$ cat src/rtl/mem_port_arbiter.sv
// -----------------------------------------------------------------------------
// mem_port_arbiter
//
// Shares one line-granular memory port between the read-only I-cache and the
// read/write D-cache. A request seen in IDLE is arbitrated, the winning
// transaction is latched into registers that drive the memory port, and the
// memory's completion is routed back to the owner only. A watchdog flags a
// transaction that never completes.
//
// Ports
//   clk, proc_reset           clock and synchronous active-high reset
//   ic_mem_read/addr          I-cache line read request (held until ready)
//   ic_mem_rdata/ready        I-cache read line and one-cycle completion
//   dc_mem_read/write/addr    D-cache request (held until ready)
//   dc_mem_wdata              D-cache write-back line
//   dc_mem_rdata/ready        D-cache read line and one-cycle completion
//   mem_read/write/addr/wdata registered memory request
//   mem_rdata/ready           memory read line and completion pulse
//   err_timeout               sticky watchdog flag
// -----------------------------------------------------------------------------
module mem_port_arbiter #(
    parameter int ADDR_W  = 28,
    parameter int LINE_W  = 128,
    parameter int RR_EN   = 1,
    parameter int TIMEOUT = 1023
) (
    input  logic              clk,
    input  logic              proc_reset,
    input  logic              ic_mem_read,
    input  logic [ADDR_W-1:0] ic_mem_addr,
    output logic [LINE_W-1:0] ic_mem_rdata,
    output logic              ic_mem_ready,
    input  logic              dc_mem_read,
    input  logic              dc_mem_write,
    input  logic [ADDR_W-1:0] dc_mem_addr,
    input  logic [LINE_W-1:0] dc_mem_wdata,
    output logic [LINE_W-1:0] dc_mem_rdata,
    output logic              dc_mem_ready,
    output logic              mem_read,
    output logic              mem_write,
    output logic [ADDR_W-1:0] mem_addr,
    output logic [LINE_W-1:0] mem_wdata,
    input  logic [LINE_W-1:0] mem_rdata,
    input  logic              mem_ready,
    output logic              err_timeout
);

    localparam logic [1:0] ST_IDLE    = 2'd0;
    localparam logic [1:0] ST_IC_BUSY = 2'd1;
    localparam logic [1:0] ST_DC_BUSY = 2'd2;

    localparam logic GRANT_IC = 1'b0;
    localparam logic GRANT_DC = 1'b1;

    logic [1:0]        state_reg, state_next;
    logic              last_grant_reg, last_grant_next;
    logic              mem_read_reg, mem_read_next;
    logic              mem_write_reg, mem_write_next;
    logic [ADDR_W-1:0] mem_addr_reg, mem_addr_next;
    logic [LINE_W-1:0] mem_wdata_reg, mem_wdata_next;

    logic ic_req;
    logic dc_req;
    logic grant_dc;

    assign ic_req = ic_mem_read;
    assign dc_req = dc_mem_read | dc_mem_write;

    // On a tie, round-robin hands the port to whoever did not win last time;
    // otherwise the D-cache always wins.
    always_comb begin
        if (ic_req && dc_req) begin
            grant_dc = (RR_EN != 0) ? (last_grant_reg == GRANT_IC) : 1'b1;
        end else begin
            grant_dc = dc_req;
        end
    end

    always_comb begin
        state_next      = state_reg;
        last_grant_next = last_grant_reg;
        mem_read_next   = mem_read_reg;
        mem_write_next  = mem_write_reg;
        mem_addr_next   = mem_addr_reg;
        mem_wdata_next  = mem_wdata_reg;
        case (state_reg)
            ST_IDLE: begin
                if (ic_req || dc_req) begin
                    last_grant_next = grant_dc;
                    if (grant_dc) begin
                        // read+write together is a write-back
                        mem_write_next = dc_mem_write;
                        mem_read_next  = ~dc_mem_write;
                        mem_addr_next  = dc_mem_addr;
                        mem_wdata_next = dc_mem_wdata;
                        state_next     = ST_DC_BUSY;
                    end else begin
                        mem_write_next = 1'b0;
                        mem_read_next  = 1'b1;
                        mem_addr_next  = ic_mem_addr;
                        state_next     = ST_IC_BUSY;
                    end
                end
            end
            ST_IC_BUSY, ST_DC_BUSY: begin
                // Returning to IDLE guarantees one idle cycle, so a requester
                // that dropped its request on ready is never served twice.
                if (mem_ready) begin
                    mem_read_next  = 1'b0;
                    mem_write_next = 1'b0;
                    state_next     = ST_IDLE;
                end
            end
            default: begin
                mem_read_next  = 1'b0;
                mem_write_next = 1'b0;
                state_next     = ST_IDLE;
            end
        endcase
    end

    always_ff @(posedge clk) begin
        if (proc_reset) begin
            state_reg      <= ST_IDLE;
            last_grant_reg <= GRANT_IC;
            mem_read_reg   <= 1'b0;
            mem_write_reg  <= 1'b0;
            mem_addr_reg   <= '0;
            mem_wdata_reg  <= '0;
        end else begin
            state_reg      <= state_next;
            last_grant_reg <= last_grant_next;
            mem_read_reg   <= mem_read_next;
            mem_write_reg  <= mem_write_next;
            mem_addr_reg   <= mem_addr_next;
            mem_wdata_reg  <= mem_wdata_next;
        end
    end

    assign mem_read     = mem_read_reg;
    assign mem_write    = mem_write_reg;
    assign mem_addr     = mem_addr_reg;
    assign mem_wdata    = mem_wdata_reg;
    assign ic_mem_rdata = mem_rdata;
    assign dc_mem_rdata = mem_rdata;
    // mem_ready outside a BUSY state is dropped here.
    assign ic_mem_ready = mem_ready && (state_reg == ST_IC_BUSY);
    assign dc_mem_ready = mem_ready && (state_reg == ST_DC_BUSY);

    // Watchdog: counts BUSY cycles without completion. The flag rises on the
    // edge where the count reaches TIMEOUT; the count then saturates and the
    // transaction keeps waiting.
    generate
        if (TIMEOUT > 0) begin : g_wd
            localparam int              WD_W   = $clog2(TIMEOUT + 1);
            localparam logic [WD_W-1:0] WD_MAX = WD_W'(TIMEOUT);

            logic [WD_W-1:0] wd_cnt_reg, wd_cnt_next;
            logic            err_timeout_reg, err_timeout_next;

            always_comb begin
                wd_cnt_next      = wd_cnt_reg;
                err_timeout_next = err_timeout_reg;
                if (state_reg == ST_IDLE) begin
                    wd_cnt_next = '0;
                end else if (!mem_ready && (wd_cnt_reg != WD_MAX)) begin
                    wd_cnt_next = wd_cnt_reg + 1'b1;
                    if (wd_cnt_reg == (WD_MAX - 1'b1)) begin
                        err_timeout_next = 1'b1;
                    end
                end
            end

            always_ff @(posedge clk) begin
                if (proc_reset) begin
                    wd_cnt_reg      <= '0;
                    err_timeout_reg <= 1'b0;
                end else begin
                    wd_cnt_reg      <= wd_cnt_next;
                    err_timeout_reg <= err_timeout_next;
                end
            end

            assign err_timeout = err_timeout_reg;
        end else begin : g_no_wd
            assign err_timeout = 1'b0;
        end
    endgenerate

endmodule
$ cat config.mk
export PLATFORM = ihp-sg13g2
export DESIGN_NAME = mem_port_arbiter
export DESIGN_NICKNAME = d
export VERILOG_FILES = /design/src/rtl/mem_port_arbiter.sv
export SDC_FILE = /design/constraint.sdc
export NUM_CORES = 1
export LEC_CHECK = 0
export ABC_AREA = 1
export BUFFER_PORTS_ARGS = -buffer_cell sg13g2_buf_2
export CAP_MARGIN = 10
export CORE_AREA = 30 30 223 226
export CTS_CLUSTER_DIAMETER = 120
export DETAILED_ROUTE_END_ITERATION = 8
export DIE_AREA = 0 0 253 256
export GPL_TIMING_DRIVEN = 0
export PLACE_DENSITY = 0.93
export REMOVE_ABC_BUFFERS = 1
export SYNTH_ARGS = -nofsm -noshare
export SYNTH_HDL_FRONTEND = slang
export SYNTH_SLANG_ARGS = --single-unit
$ cat constraint.sdc
create_clock -name clk -period 1.6 [get_ports clk]
set_input_delay 0 -clock clk [delete_from_list [all_inputs] [get_ports clk]]
set_output_delay 0 -clock clk [all_outputs]
set_load 0.05 [all_outputs]
Yosys cells after proc, flatten, opt, wreduce, memory -nomap -nowiden. Index checks and enable logic that the tools add are counted.

Eq/ne operators: 6. Muxes and demuxes: 13. Shift-type cells: 0. Divide/modulo/power cells: 0. Add/subtract/negate cells: 1. Reductions and logical operators: 13. Bitwise operators: 4. $lt $le $gt $ge: 0. $mul: 0.

Operator list (count): 2-to-1 mux 28 bit (1); adder 10 x 1 -> 10 bit, second input constant (1); == test 10 bit, second input constant (1); inequality test 10 bit, second input constant (1); 2-to-1 mux 1 bit (6); 2-to-1 mux 2 bit (3); AND reduction 3 bit (2); logical AND 1 bit (4); inequality test 2 bit, second input constant (2); one-hot mux 1 bit (2 select lines) (2); one-hot mux 2 bit (2 select lines) (1); AND reduction 2 bit (2); OR reduction 2 bit (2); inverter 1 bit (3); == test 2 x 1 -> 1 bit, second input constant (1); == test 2 bit, second input constant (1); logical NOT 2 bit (1); logical NOT 1 bit (1); logical OR 1 bit (1); OR 1 bit (1).

Memories kept: 0. Bits in latches: 0. RAM bits: 0. Register bits: 172. ROM bits: 0. Output and inout bits: 417. Bits of input ports: 318.

Longest topological paths before layout. Gate-level depths: netlist of run 1.

Word-level depth: 6. Gate-level depth with buffers: 9.

Least setup slack after synthesis of run 1. Ideal clock, no wire load.

Path type: register -> register. Start point: register g_wd.wd_cnt_reg[0]. End point: register g_wd.wd_cnt_reg[6]. Clock period less this slack: 0.972 ns. Slack: 0.628 ns. Arrival: 0.850 ns. Cell stages (with the launch flop): 9. Path through: dfrbpq_1 buf_16 nand3_1 nor2_2 nand3_1 buf_4 nand2_2 nand2_1 a21oi_2.

Longest elaborated chain between the ends: 2. Elaborated cells on any way between the ends: 3. Classes of those cells: 1 x add/sub; 1 x eq/ne; 1 x reduce/logical.

RTL lines: start, declared (line 158) `logic [WD_W-1:0] wd_cnt_reg, wd_cnt_next;`; start signal, assigned (line 179) `wd_cnt_reg <= wd_cnt_next;`; parallel branches: the longest is 2 deep, another holds adder 10 x 1 -> 10 bit.

Parallel ways; which one is timed is not known. A chain may end at the register's enable or synchronous reset.

Final worst setup path of run 1.
Start point: register last_grant_reg. End point: register mem_addr_reg[15] (netlist: mem_addr[15]).

Longest elaborated chain between the ends: 3.

RTL lines: start, declared (line 56) `logic last_grant_reg, last_grant_next;`; start signal, assigned (line 132) `last_grant_reg <= last_grant_next;`; inverter 1 bit (line 73) `grant_dc = (RR_EN != 0) ? (last_grant_reg == GRANT_IC) : 1'b1;`; 2-to-1 mux 1 bit (line 72) `if (ic_req && dc_req) begin`; 2-to-1 mux 28 bit (line 90) `if (grant_dc) begin`; end signal, assigned (line 135) `mem_addr_reg <= mem_addr_next;`; end, declared (line 59) `logic [ADDR_W-1:0] mem_addr_reg, mem_addr_next;`.

Every way passes these cells.

==> impl_results.md, run 1 <==
* Synth warn at 1
* Global routing usage on Metal2 at 38.37%
* Post-synthesis average cell area at 14.66 um2
* Max Cap Viol at 0
* Syn Std Cell Area at 0.01598 mm2
* DRT Metal2 WL at 38.49 mm
* Switching share of power at 27.61%
* Hold crit path type: in -> out
* Area Growth Syn to Fin at 45.31%
* Core area at 0.03711 mm2
* Delay-heaviest family, CP: buffers and inverters
* Cells after synthesis at 1090
* Final-stage net count at 1950
* Metal3 usage at 27.89%
* CTS clk-pin slew, worst paths at 0.03 ns
* Gp weighted congestion at 0.7760
* Register area share after synthesis at 52.72%
* Most frequent cells in the layout: buf_2 (374), a21oi_1 (195), dlygate4sd3_1 (190)
* Crit path max fanout at 8
* Hold Fails Final Rpt at 0
* CP startpoint kind: flop
* Vias per cell at 6.397
* Pins over their fanout limit at 1
* # setup viols final at 0
* WP buf/inv at 5
* Hold slack final at 0.001345 ns
* Gate power share at 22.7%
* Site row count at 51
* Cell variety after synth at 27
* Register bit total from synthesis at 172
* Max transition margin at 90.35%
* CP required at 1.82 ns
* Initial core utilization at 43.07%
* DR iter-0 viols at 1230
* Pin count of the biggest net entering global routing at 17
* Tot GR Track Use at 19.17%
* Post-route insts no fill at 1642
* DRT Wirelength at 97.86 mm
* Placed cell areas at 0.01843 mm2
* Slowest cell on crit path: buf_1
* Die footprint at 0.06477 mm2
* Peak supply drop at 12.31 mV
* DR pass1 iterations at 5
* Tmin final at 1.544 ns
* Max Root-Sink Buffers at 3
* Highest clock rate at 647.6 MHz
* Cell Pwr Density at 635.7 mW/mm2
* GRT Metal4 Usage at 7.938%
* CTS tree: built
* HPWL after DPL at 76.00 mm
* DR vias at 10.50k
* WL/cell at 59.60 um
* Outcome: finished with violations
* Commonest non-fill, non-tap cell in the layout: buf_2
* TAP cells at 0
* Setup Skew at 0.01163 ns
* Vias in the first global route at 9885
* Sequential power share at 46.8%
* Die X-Extent at 253 um
* Post-route cell area at 0.02322 mm2
* Max FFs per register at 128
* Worst-path cell chain: nand2_1, nand2_2, buf_1, buf_1, inv_2, buf_1, buf_2, nand2_1, a21oi_1
* Switching power at 4.075 mW
* I/O Buffers at 350
* Metal3 routed WL at 40.05 mm
* Leak pwr at 1107 nW
* Final Max Tran Viols at 0
* Crit Path Class: reg -> reg
* Cell-internal power at 10.69 mW
* Critical Path End Type: flop
* Slowest stage delay, CP at 0.22 ns
* CTS root buffer: buf_8
* Sink Count at 172
* CTS Buf Count at 49
* DRC viols at 0
* Diode count at 0
* First-pass GRT wire length at 123.3 mm
* Clk Latency, worst-skew pair at 0.37 ns
* Total gr overflow at 0
* Failing checks: fanout limit
* IO Count at 735
* Crit path top cell by count: buf_1
* Clock share of power at 30.5%
* Placed cells at 1390
* Filler instances at 1670
* Slew at the pin closest to its max-slew limit at 0.2420 ns
* Initial antenna violation count at 0
* Layout cell share with drive strength beyond 1 at 27.53%
* H-tree Lvls at 5
* Arrival time at the worst endpoint at 1.76 ns
* DR WL Metal4 at 13.35 mm
* Detail Route Antenna Nets at 0
* Power, Total at 14.76 mW
* Gr busiest metal: Metal2
* Fin crit share at 96.50%
* Die Ht at 256 um
==> cells by family (layout without fill, tap and decap cells) <==
| family | count (synthesis) | in the layout | synth area share, % |
|---|---|---|---|
| DFF | 172 | 172 | 52.72 |
| buffers and inverters | 462 | 843 | 21.66 |
| and+or+nand+nor | 96 | 96 | 5.007 |
| xor gates and xnor gates | 3 | 3 | 0.2725 |
| other | 1 | 172 | 0.04541 |
| AOI/OAI and AO/OA | 356 | 356 | 20.29 |
==> layout make-up <==
class | count | area [um2] | area share, %
multi-input cells | 455 | 4086 | 17.60
flip-flops and latches | 172 | 8426 | 36.28
clock buffers | 49 | 1504 | 6.477
clock inverters | 12 | 65.32 | 0.2813
tie cells | 172 | 1248 | 5.375
repair buffers | 637 | 7098 | 30.56
inverters | 145 | 794.7 | 3.422
==> path summary, 6_finish.rpt <==
kind              slack [ns]         endpoint  cells after the start      startpoint
setup / recovery        0.06     mem_addr[15]                      9  last_grant_reg
hold / removal         0.001  ic_mem_rdata[3]                      0    mem_rdata[3]
setup reg to reg        0.06     mem_addr[15]                      9  last_grant_reg
hold reg to reg         0.32   last_grant_reg                      2  last_grant_reg
==> synthesized netlist by cell type <==
cell      number  area share, %
buf_1        273             12
a21oi_1      195             11
dfrbpq_1     172             53
o21ai_1      158            9.0
inv_1        142            4.8
nand2_1       52            2.4
buf_2         22            1.2
buf_8         15            2.2
nand3_1       13           0.74
nor2_1         8           0.36
buf_4          6           0.54
nor2_2         6           0.41
nand2_2        5           0.34
inv_2          3           0.14
nor2b_1        3           0.17
nor3_1         3           0.17
a21oi_2        2           0.18
nor2b_2        2           0.16
xnor2_1        2           0.18
a22oi_1        1          0.068
buf_16         1           0.28
nand2b_1       1          0.057
nand2b_2       1          0.091
nand3b_1       1          0.079
nand4_1        1          0.068
tiehi          1          0.045
xor2_1         1          0.091
==> routing by layer <==
layer | vias up | part of all wire [%]
Metal3 | 975 | 41
Metal2 | 5088 | 39
Metal5 | - | 6.1
Metal4 | 141 | 14
Metal1 | 4300 | -
==> power groups by stage <==
stage / Sequential, mW / Clock, mW / Combinational, mW
finish: 6.91 / 4.51 / 3.35
global route: 6.94 / 4.71 / 3.50
CTS: 6.87 / 4.48 / 3.17
detailed placement: 6.91 / 0 / 2.83
global placement: 6.60 / 0 / 2.24
floorplan: 7.64 / 0 / 0.800
==> through the flow <==
step	TNS, ns	worst slack, ns	util [%]
after floorplan	-619.22	-4.716	-
after global placement	-906.51	-6.844	47.78
after detailed placement	-16.18	-0.4240	49.66
after CTS	0	0.007883	62.42
after global routing	-0.0005261	-0.0005261	62.58
final	0	0.05592	62.58
==> what timing repair did <==
item,in CTS,in global routing
endpoints found under the hold margin,166,0
gates resized for setup,27,17
setup buffers,0,3
pin swaps,0,2
hold buffers,190,0
setup endpoints to repair,92,103
Note: power is estimated with default switching activity, not from simulation.
==> run 2: changes to the inputs <==
- BUFFER_PORTS_ARGS: -buffer_cell sg13g2_buf_2 -> default
- CORE_AREA: 30 30 223 226 -> 30 30 221 224
- CTS_CLUSTER_SIZE: default -> 8
- DIE_AREA: 0 0 253 256 -> 0 0 251 254
- DONT_BUFFER_PORTS: default -> 1
- PLACE_DENSITY: 0.93 -> 0.71
- clock period: 1.6 -> 1.45 ns (I/O delays scaled with it)
==> impl_results.md, run 2 (same netlist as run 1, synthesis figures left out) <==
* DRC viols at 0
* Highest clock rate at 714.2 MHz
* DRT Metal2 WL at 32.88 mm
* Tmin final at 1.400 ns
* Reg2reg path depth at 12
* Crit Path Class: reg -> reg
* Failing checks: fanout limit
* Vias per cell at 6.612
* CTS clk-pin slew, worst paths at 0.03 ns
* DRT Wirelength at 87.24 mm
* CTS root buffer: buf_8
* Switching share of power at 26.61%
* Gate power share at 12.7%
* Filler instances at 1800
* Total gr overflow at 0
* Crit path max fanout at 8
* HP Start: mem_rdata[50]
* Multi-input logic area at 0.004104 mm2
* Arrival time at the worst endpoint at 1.63 ns
* IO Count at 735
* Max Cap Viol at 0
* Cell-internal power at 11.65 mW
* Commonest non-fill, non-tap cell in the layout: a21oi_1
* Sequential power share at 56.3%
* Metal3 routed WL at 40.34 mm
* WL/cell at 67.36 um
* Core area at 0.03674 mm2
* DR pass1 iterations at 5
* Die Ht at 254 um
* Hold crit path type: in -> out
* Layout cell share with drive strength beyond 1 at 9.807%
* Critical Path End Type: flop
* Max transition margin at 70.03%
* Hold path depth at 0
* Worst R2R End: mem_wdata[20]
* Detail Route Antenna Nets at 0
* First-pass GRT wire length at 106.7 mm
* Cell Pwr Density at 767.0 mW/mm2
* HPWL after DPL at 71.42 mm
* Final Max Tran Viols at 0
* Max FFs per register at 128
* Initial antenna violation count at 0
* CTS Buf Count at 49
* TAP cells at 0
* Final-stage net count at 1603
* Pin count of the biggest net entering global routing at 17
* DR WL Metal4 at 9.086 mm
* Vias in the first global route at 8215
* Area Growth Syn to Fin at 29.53%
* Diode count at 0
* Peak supply drop at 44.72 mV
* Fin crit share at 96.56%
* Setup Skew at 0.004758 ns
* Outcome: finished with violations
* Power, Total at 15.88 mW
* Clk Latency, worst-skew pair at 0.37 ns
* Pins over their fanout limit at 1
* I/O Buffers at 0
* Die footprint at 0.06375 mm2
* Clock share of power at 30.9%
* Max Root-Sink Buffers at 3
* # setup viols final at 0
* Die X-Extent at 251 um
* Initial core utilization at 43.50%
* Leak pwr at 1208 nW
* Most frequent cells in the layout: a21oi_1 (193), dlygate4sd3_1 (190), tiehi (172)
* CTS tree: built
* Site row count at 51
* Hold slack final at 0.0004592 ns
* Worst reg2reg path startpoint: last_grant_reg
* Switching power at 4.226 mW
* DR iter-0 viols at 858
* Gp weighted congestion at 0.7454
* R2R setup slack at 0.05 ns
* H-tree Lvls at 5
* DR vias at 8563
* Tot GR Track Use at 17.30%
* Hold Fails Final Rpt at 0
* CP startpoint kind: flop
* Setup_tns at 0 ns
* CP required at 1.68 ns
* Register area at 0.008428 mm2
* Sink Count at 172
* Hold path endpoint: ic_mem_rdata[50]
* Slew at the pin closest to its max-slew limit at 0.7515 ns
## run 2: cell count changes in the layout (fill, tap and decap cells not counted), moves of 2 or more
cell	before	now
buf_16	16	19
buf_4	10	7
buf_8	33	66
buf_1	63	47
a21oi_1	195	193
buf_2	374	10
a21oi_2	2	4
## run 2: repair_timing
item,4_1_cts,5_1_grt
endpoints found under the hold margin,172,0
endpoints found under the setup margin,140,83
pin swaps,2,1
resized for setup,104,33
setup buffers,1,1
hold buffers,190,0
## run 2: worst max-delay path by stage
stage / slack (ns) / to / cells after the start / from
2_1_floorplan: -4.87 / mem_wdata[0] / 4 / last_grant_reg
3_3_place_gp: -7.11 / mem_wdata[24] / 4 / last_grant_reg
3_5_place_dp: -0.79 / mem_wdata[62] / 13 / last_grant_reg
4_1_cts: 0.01 / mem_wdata[106] / 12 / last_grant_reg
5_1_grt: -0.009 / mem_addr[23] / 10 / last_grant_reg
6_report: 0.05 / mem_wdata[20] / 12 / last_grant_reg
## run 2: stage by stage
step | cells | utilization [%] | cell area [um2] | setup WS [ns]
2_1_floorplan | 944 | - | 14560 | -4.866
3_3_place_gp | 944 | 39.62 | 14560 | -7.108
3_5_place_dp | 1046 | 41.64 | 15300 | -0.7891
4_1_cts | 1296 | 55.71 | 20460 | 0.01352
5_1_grt | 1295 | 56.35 | 20700 | -0.008703
6_report | 1295 | 56.35 | 20700 | 0.04981
## run 2: final cells by class
type	count	share of cell area (%)
clock buffer	49	7.266
clock inverter	12	0.3155
inverter	145	3.865
multi-input combinational	455	19.83
sequential	172	40.71
tie	172	6.030
timing repair buffer	290	21.98
## run 2: layer usage
metal | vias up | GRT usage (%) | share of wire, %
Metal1 | 3618 | - | -
Metal2 | 4191 | 32.19 | 38
Metal3 | 624 | 28.56 | 46
Metal4 | 130 | 5.405 | 10
Metal5 | - | 3.443 | 5.6
## run 2: power by group through the flow
| stage | Sequential (mW) | Combinational, mW | Clock (mW) |
|---|---|---|---|
| after global placement | 8.20 | 0.913 | 0 |
| after CTS | 8.95 | 1.77 | 4.93 |
| after global routing | 9.00 | 2.17 | 5.16 |
| after detailed placement | 9.00 | 1.14 | 0 |
| final | 8.94 | 2.02 | 4.91 |
| after floorplan | 8.30 | 0.830 | 0 |
## run 2: worst max-delay path, cell delays in order (launching register included)
cell and delay [ns]:
dfrbpq_2 0.18, nand2_2 0.04, nand2_2 0.08, buf_8 0.11, buf_8 0.09, nor2_2 0.13
buf_8 0.13, buf_16 0.07, buf_8 0.08, buf_16 0.07, buf_8 0.07, o21ai_1 0.09
a21oi_2 0.10
==> run 3: changes to the inputs <==
- CORE_AREA: 30 30 221 224 -> 30 30 220 223
- DIE_AREA: 0 0 251 254 -> 0 0 250 253
==> impl_results.md, run 3 (same netlist as run 1, synthesis figures left out) <==
* CP required at 1.69 ns
* Vias per cell at 6.742
* H-tree Lvls at 5
* CTS Buf Count at 49
* Crit path max fanout at 8
* Tot GR Track Use at 17.52%
* Diode count at 0
* Tmin final at 1.435 ns
* DR vias at 8731
* Total gr overflow at 0
* Register area at 0.008428 mm2
* Arrival time at the worst endpoint at 1.67 ns
* Final-stage net count at 1603
* Placed cells at 1038
* Filler instances at 1744
* Failing checks: fanout limit
* Max Root-Sink Buffers at 3
* Critical Path End Type: flop
* Layout cell share with drive strength beyond 1 at 9.884%
* Pins over their fanout limit at 1
* Detail Route Antenna Nets at 0
* Placed cell areas at 0.01524 mm2
* Multi-input logic area at 0.004115 mm2
* Final core utilization at 57.73%
* Setup Skew at 0.007923 ns
* Area Growth Syn to Fin at 29.44%
* Die X-Extent at 250 um
* Max Cap Viol at 0
* Post-route insts no fill at 1295
* Cell Pwr Density at 769.5 mW/mm2
* Most frequent cells in the layout: a21oi_1 (191), dlygate4sd3_1 (189), tiehi (172)
* # setup viols final at 0
* Initial core utilization at 44.60%
* First-pass GRT wire length at 107.7 mm
* Post-route cell area at 0.02069 mm2
* Final Max Tran Viols at 0
* CTS root buffer: buf_8
* Crit Path Class: reg -> reg
* Pin count of the biggest net entering global routing at 17
* WL/cell at 68.07 um
* Commonest non-fill, non-tap cell in the layout: a21oi_1
* DRT Wirelength at 88.15 mm
* Peak supply drop at 10.68 mV
* DR iter-0 viols at 1076
* Max FFs per register at 128
* Die footprint at 0.06325 mm2
* IO Count at 735
* Die Ht at 253 um
* Leak pwr at 1146 nW
* DR pass1 iterations at 5
* Site row count at 50
* Vias in the first global route at 8061
* CTS tree: built
* Power, Total at 15.92 mW
* DRC viols at 0
* Hold Fails Final Rpt at 0
* I/O Buffers at 0
* HPWL after DPL at 71.82 mm
* CP startpoint kind: flop
* Core area at 0.03583 mm2
* Gp weighted congestion at 0.7504
* CTS clk-pin slew, worst paths at 0.03 ns
* Sink Count at 172
* Max transition margin at 69.27%
* Outcome: finished with violations
* Highest clock rate at 697.0 MHz
* TAP cells at 0
* Initial antenna violation count at 0
* Slew at the pin closest to its max-slew limit at 0.7706 ns
* Fin crit share at 98.94%
* Clk Latency, worst-skew pair at 0.37 ns
* Hold crit path type: in -> out
run 3: critical path: stages, from the launching register on:
cell	delay, ns
dfrbpq_2	0.18
nand2_2	0.04
nand2_2	0.06
buf_8	0.08
buf_8	0.08
buf_8	0.09
nor2_2	0.09
buf_8	0.11
buf_8	0.08
buf_4	0.11
buf_8	0.09
buf_4	0.11
o21ai_1	0.09
a21oi_1	0.09
run 3: where the power goes:
part / internal [mW] / switching [mW] / total [mW]
combinational: 1.01 / 1.02 / 2.02
sequential: 7.33 / 1.62 / 8.95
clock: 3.30 / 1.64 / 4.94
total: 11.6 / 4.28 / 15.9
run 3: through the flow:
stage          setup WS [ns]  hold slack [ns]  TNS [ns]
2_1_floorplan         -4.866                0   -642.92
3_3_place_gp          -7.110         0.001496   -944.56
3_5_place_dp         -0.8850         0.001496    -69.61
4_1_cts             0.002967         0.001496         0
5_1_grt             -0.02133         0.001735  -0.04014
6_report             0.01535        0.0002824         0
run 3: metal layers:
metal	up-vias	wire length, um	GRT usage [%]
Metal1	3620	-	-
Metal2	4372	34410	33.74
Metal3	635	40680	28.66
Metal4	104	8343	4.806
Metal5	-	4704	3.376
run 3: worst paths after layout:
check                                         from                 end  slack (ns)  cells after the start
worst max register to register      last_grant_reg       mem_wdata[68]        0.02                     13
worst max-delay path                last_grant_reg       mem_wdata[68]        0.02                     13
worst min register to register  g_wd.wd_cnt_reg[6]  g_wd.wd_cnt_reg[6]        0.31                      2
worst min-delay path                 mem_rdata[53]    ic_mem_rdata[53]      0.0003                      0
run 3: final cells by class:
cell class	count	area share, %
repair buffers	290	21.89
flip-flops and latches	172	40.74
clock inverters	12	0.3158
clock buffers	49	7.271
multi-input cells	455	19.89
tie cells	172	6.035
inverters	145	3.851
run 3: repair_timing:
item                                    CTS  global route
hold buffers                            189             0
pin swaps                                 2             3
endpoints found under the setup margin  136           128
resized for setup                        88            41
endpoints found under the hold margin   172             0
setup buffers                             4             4
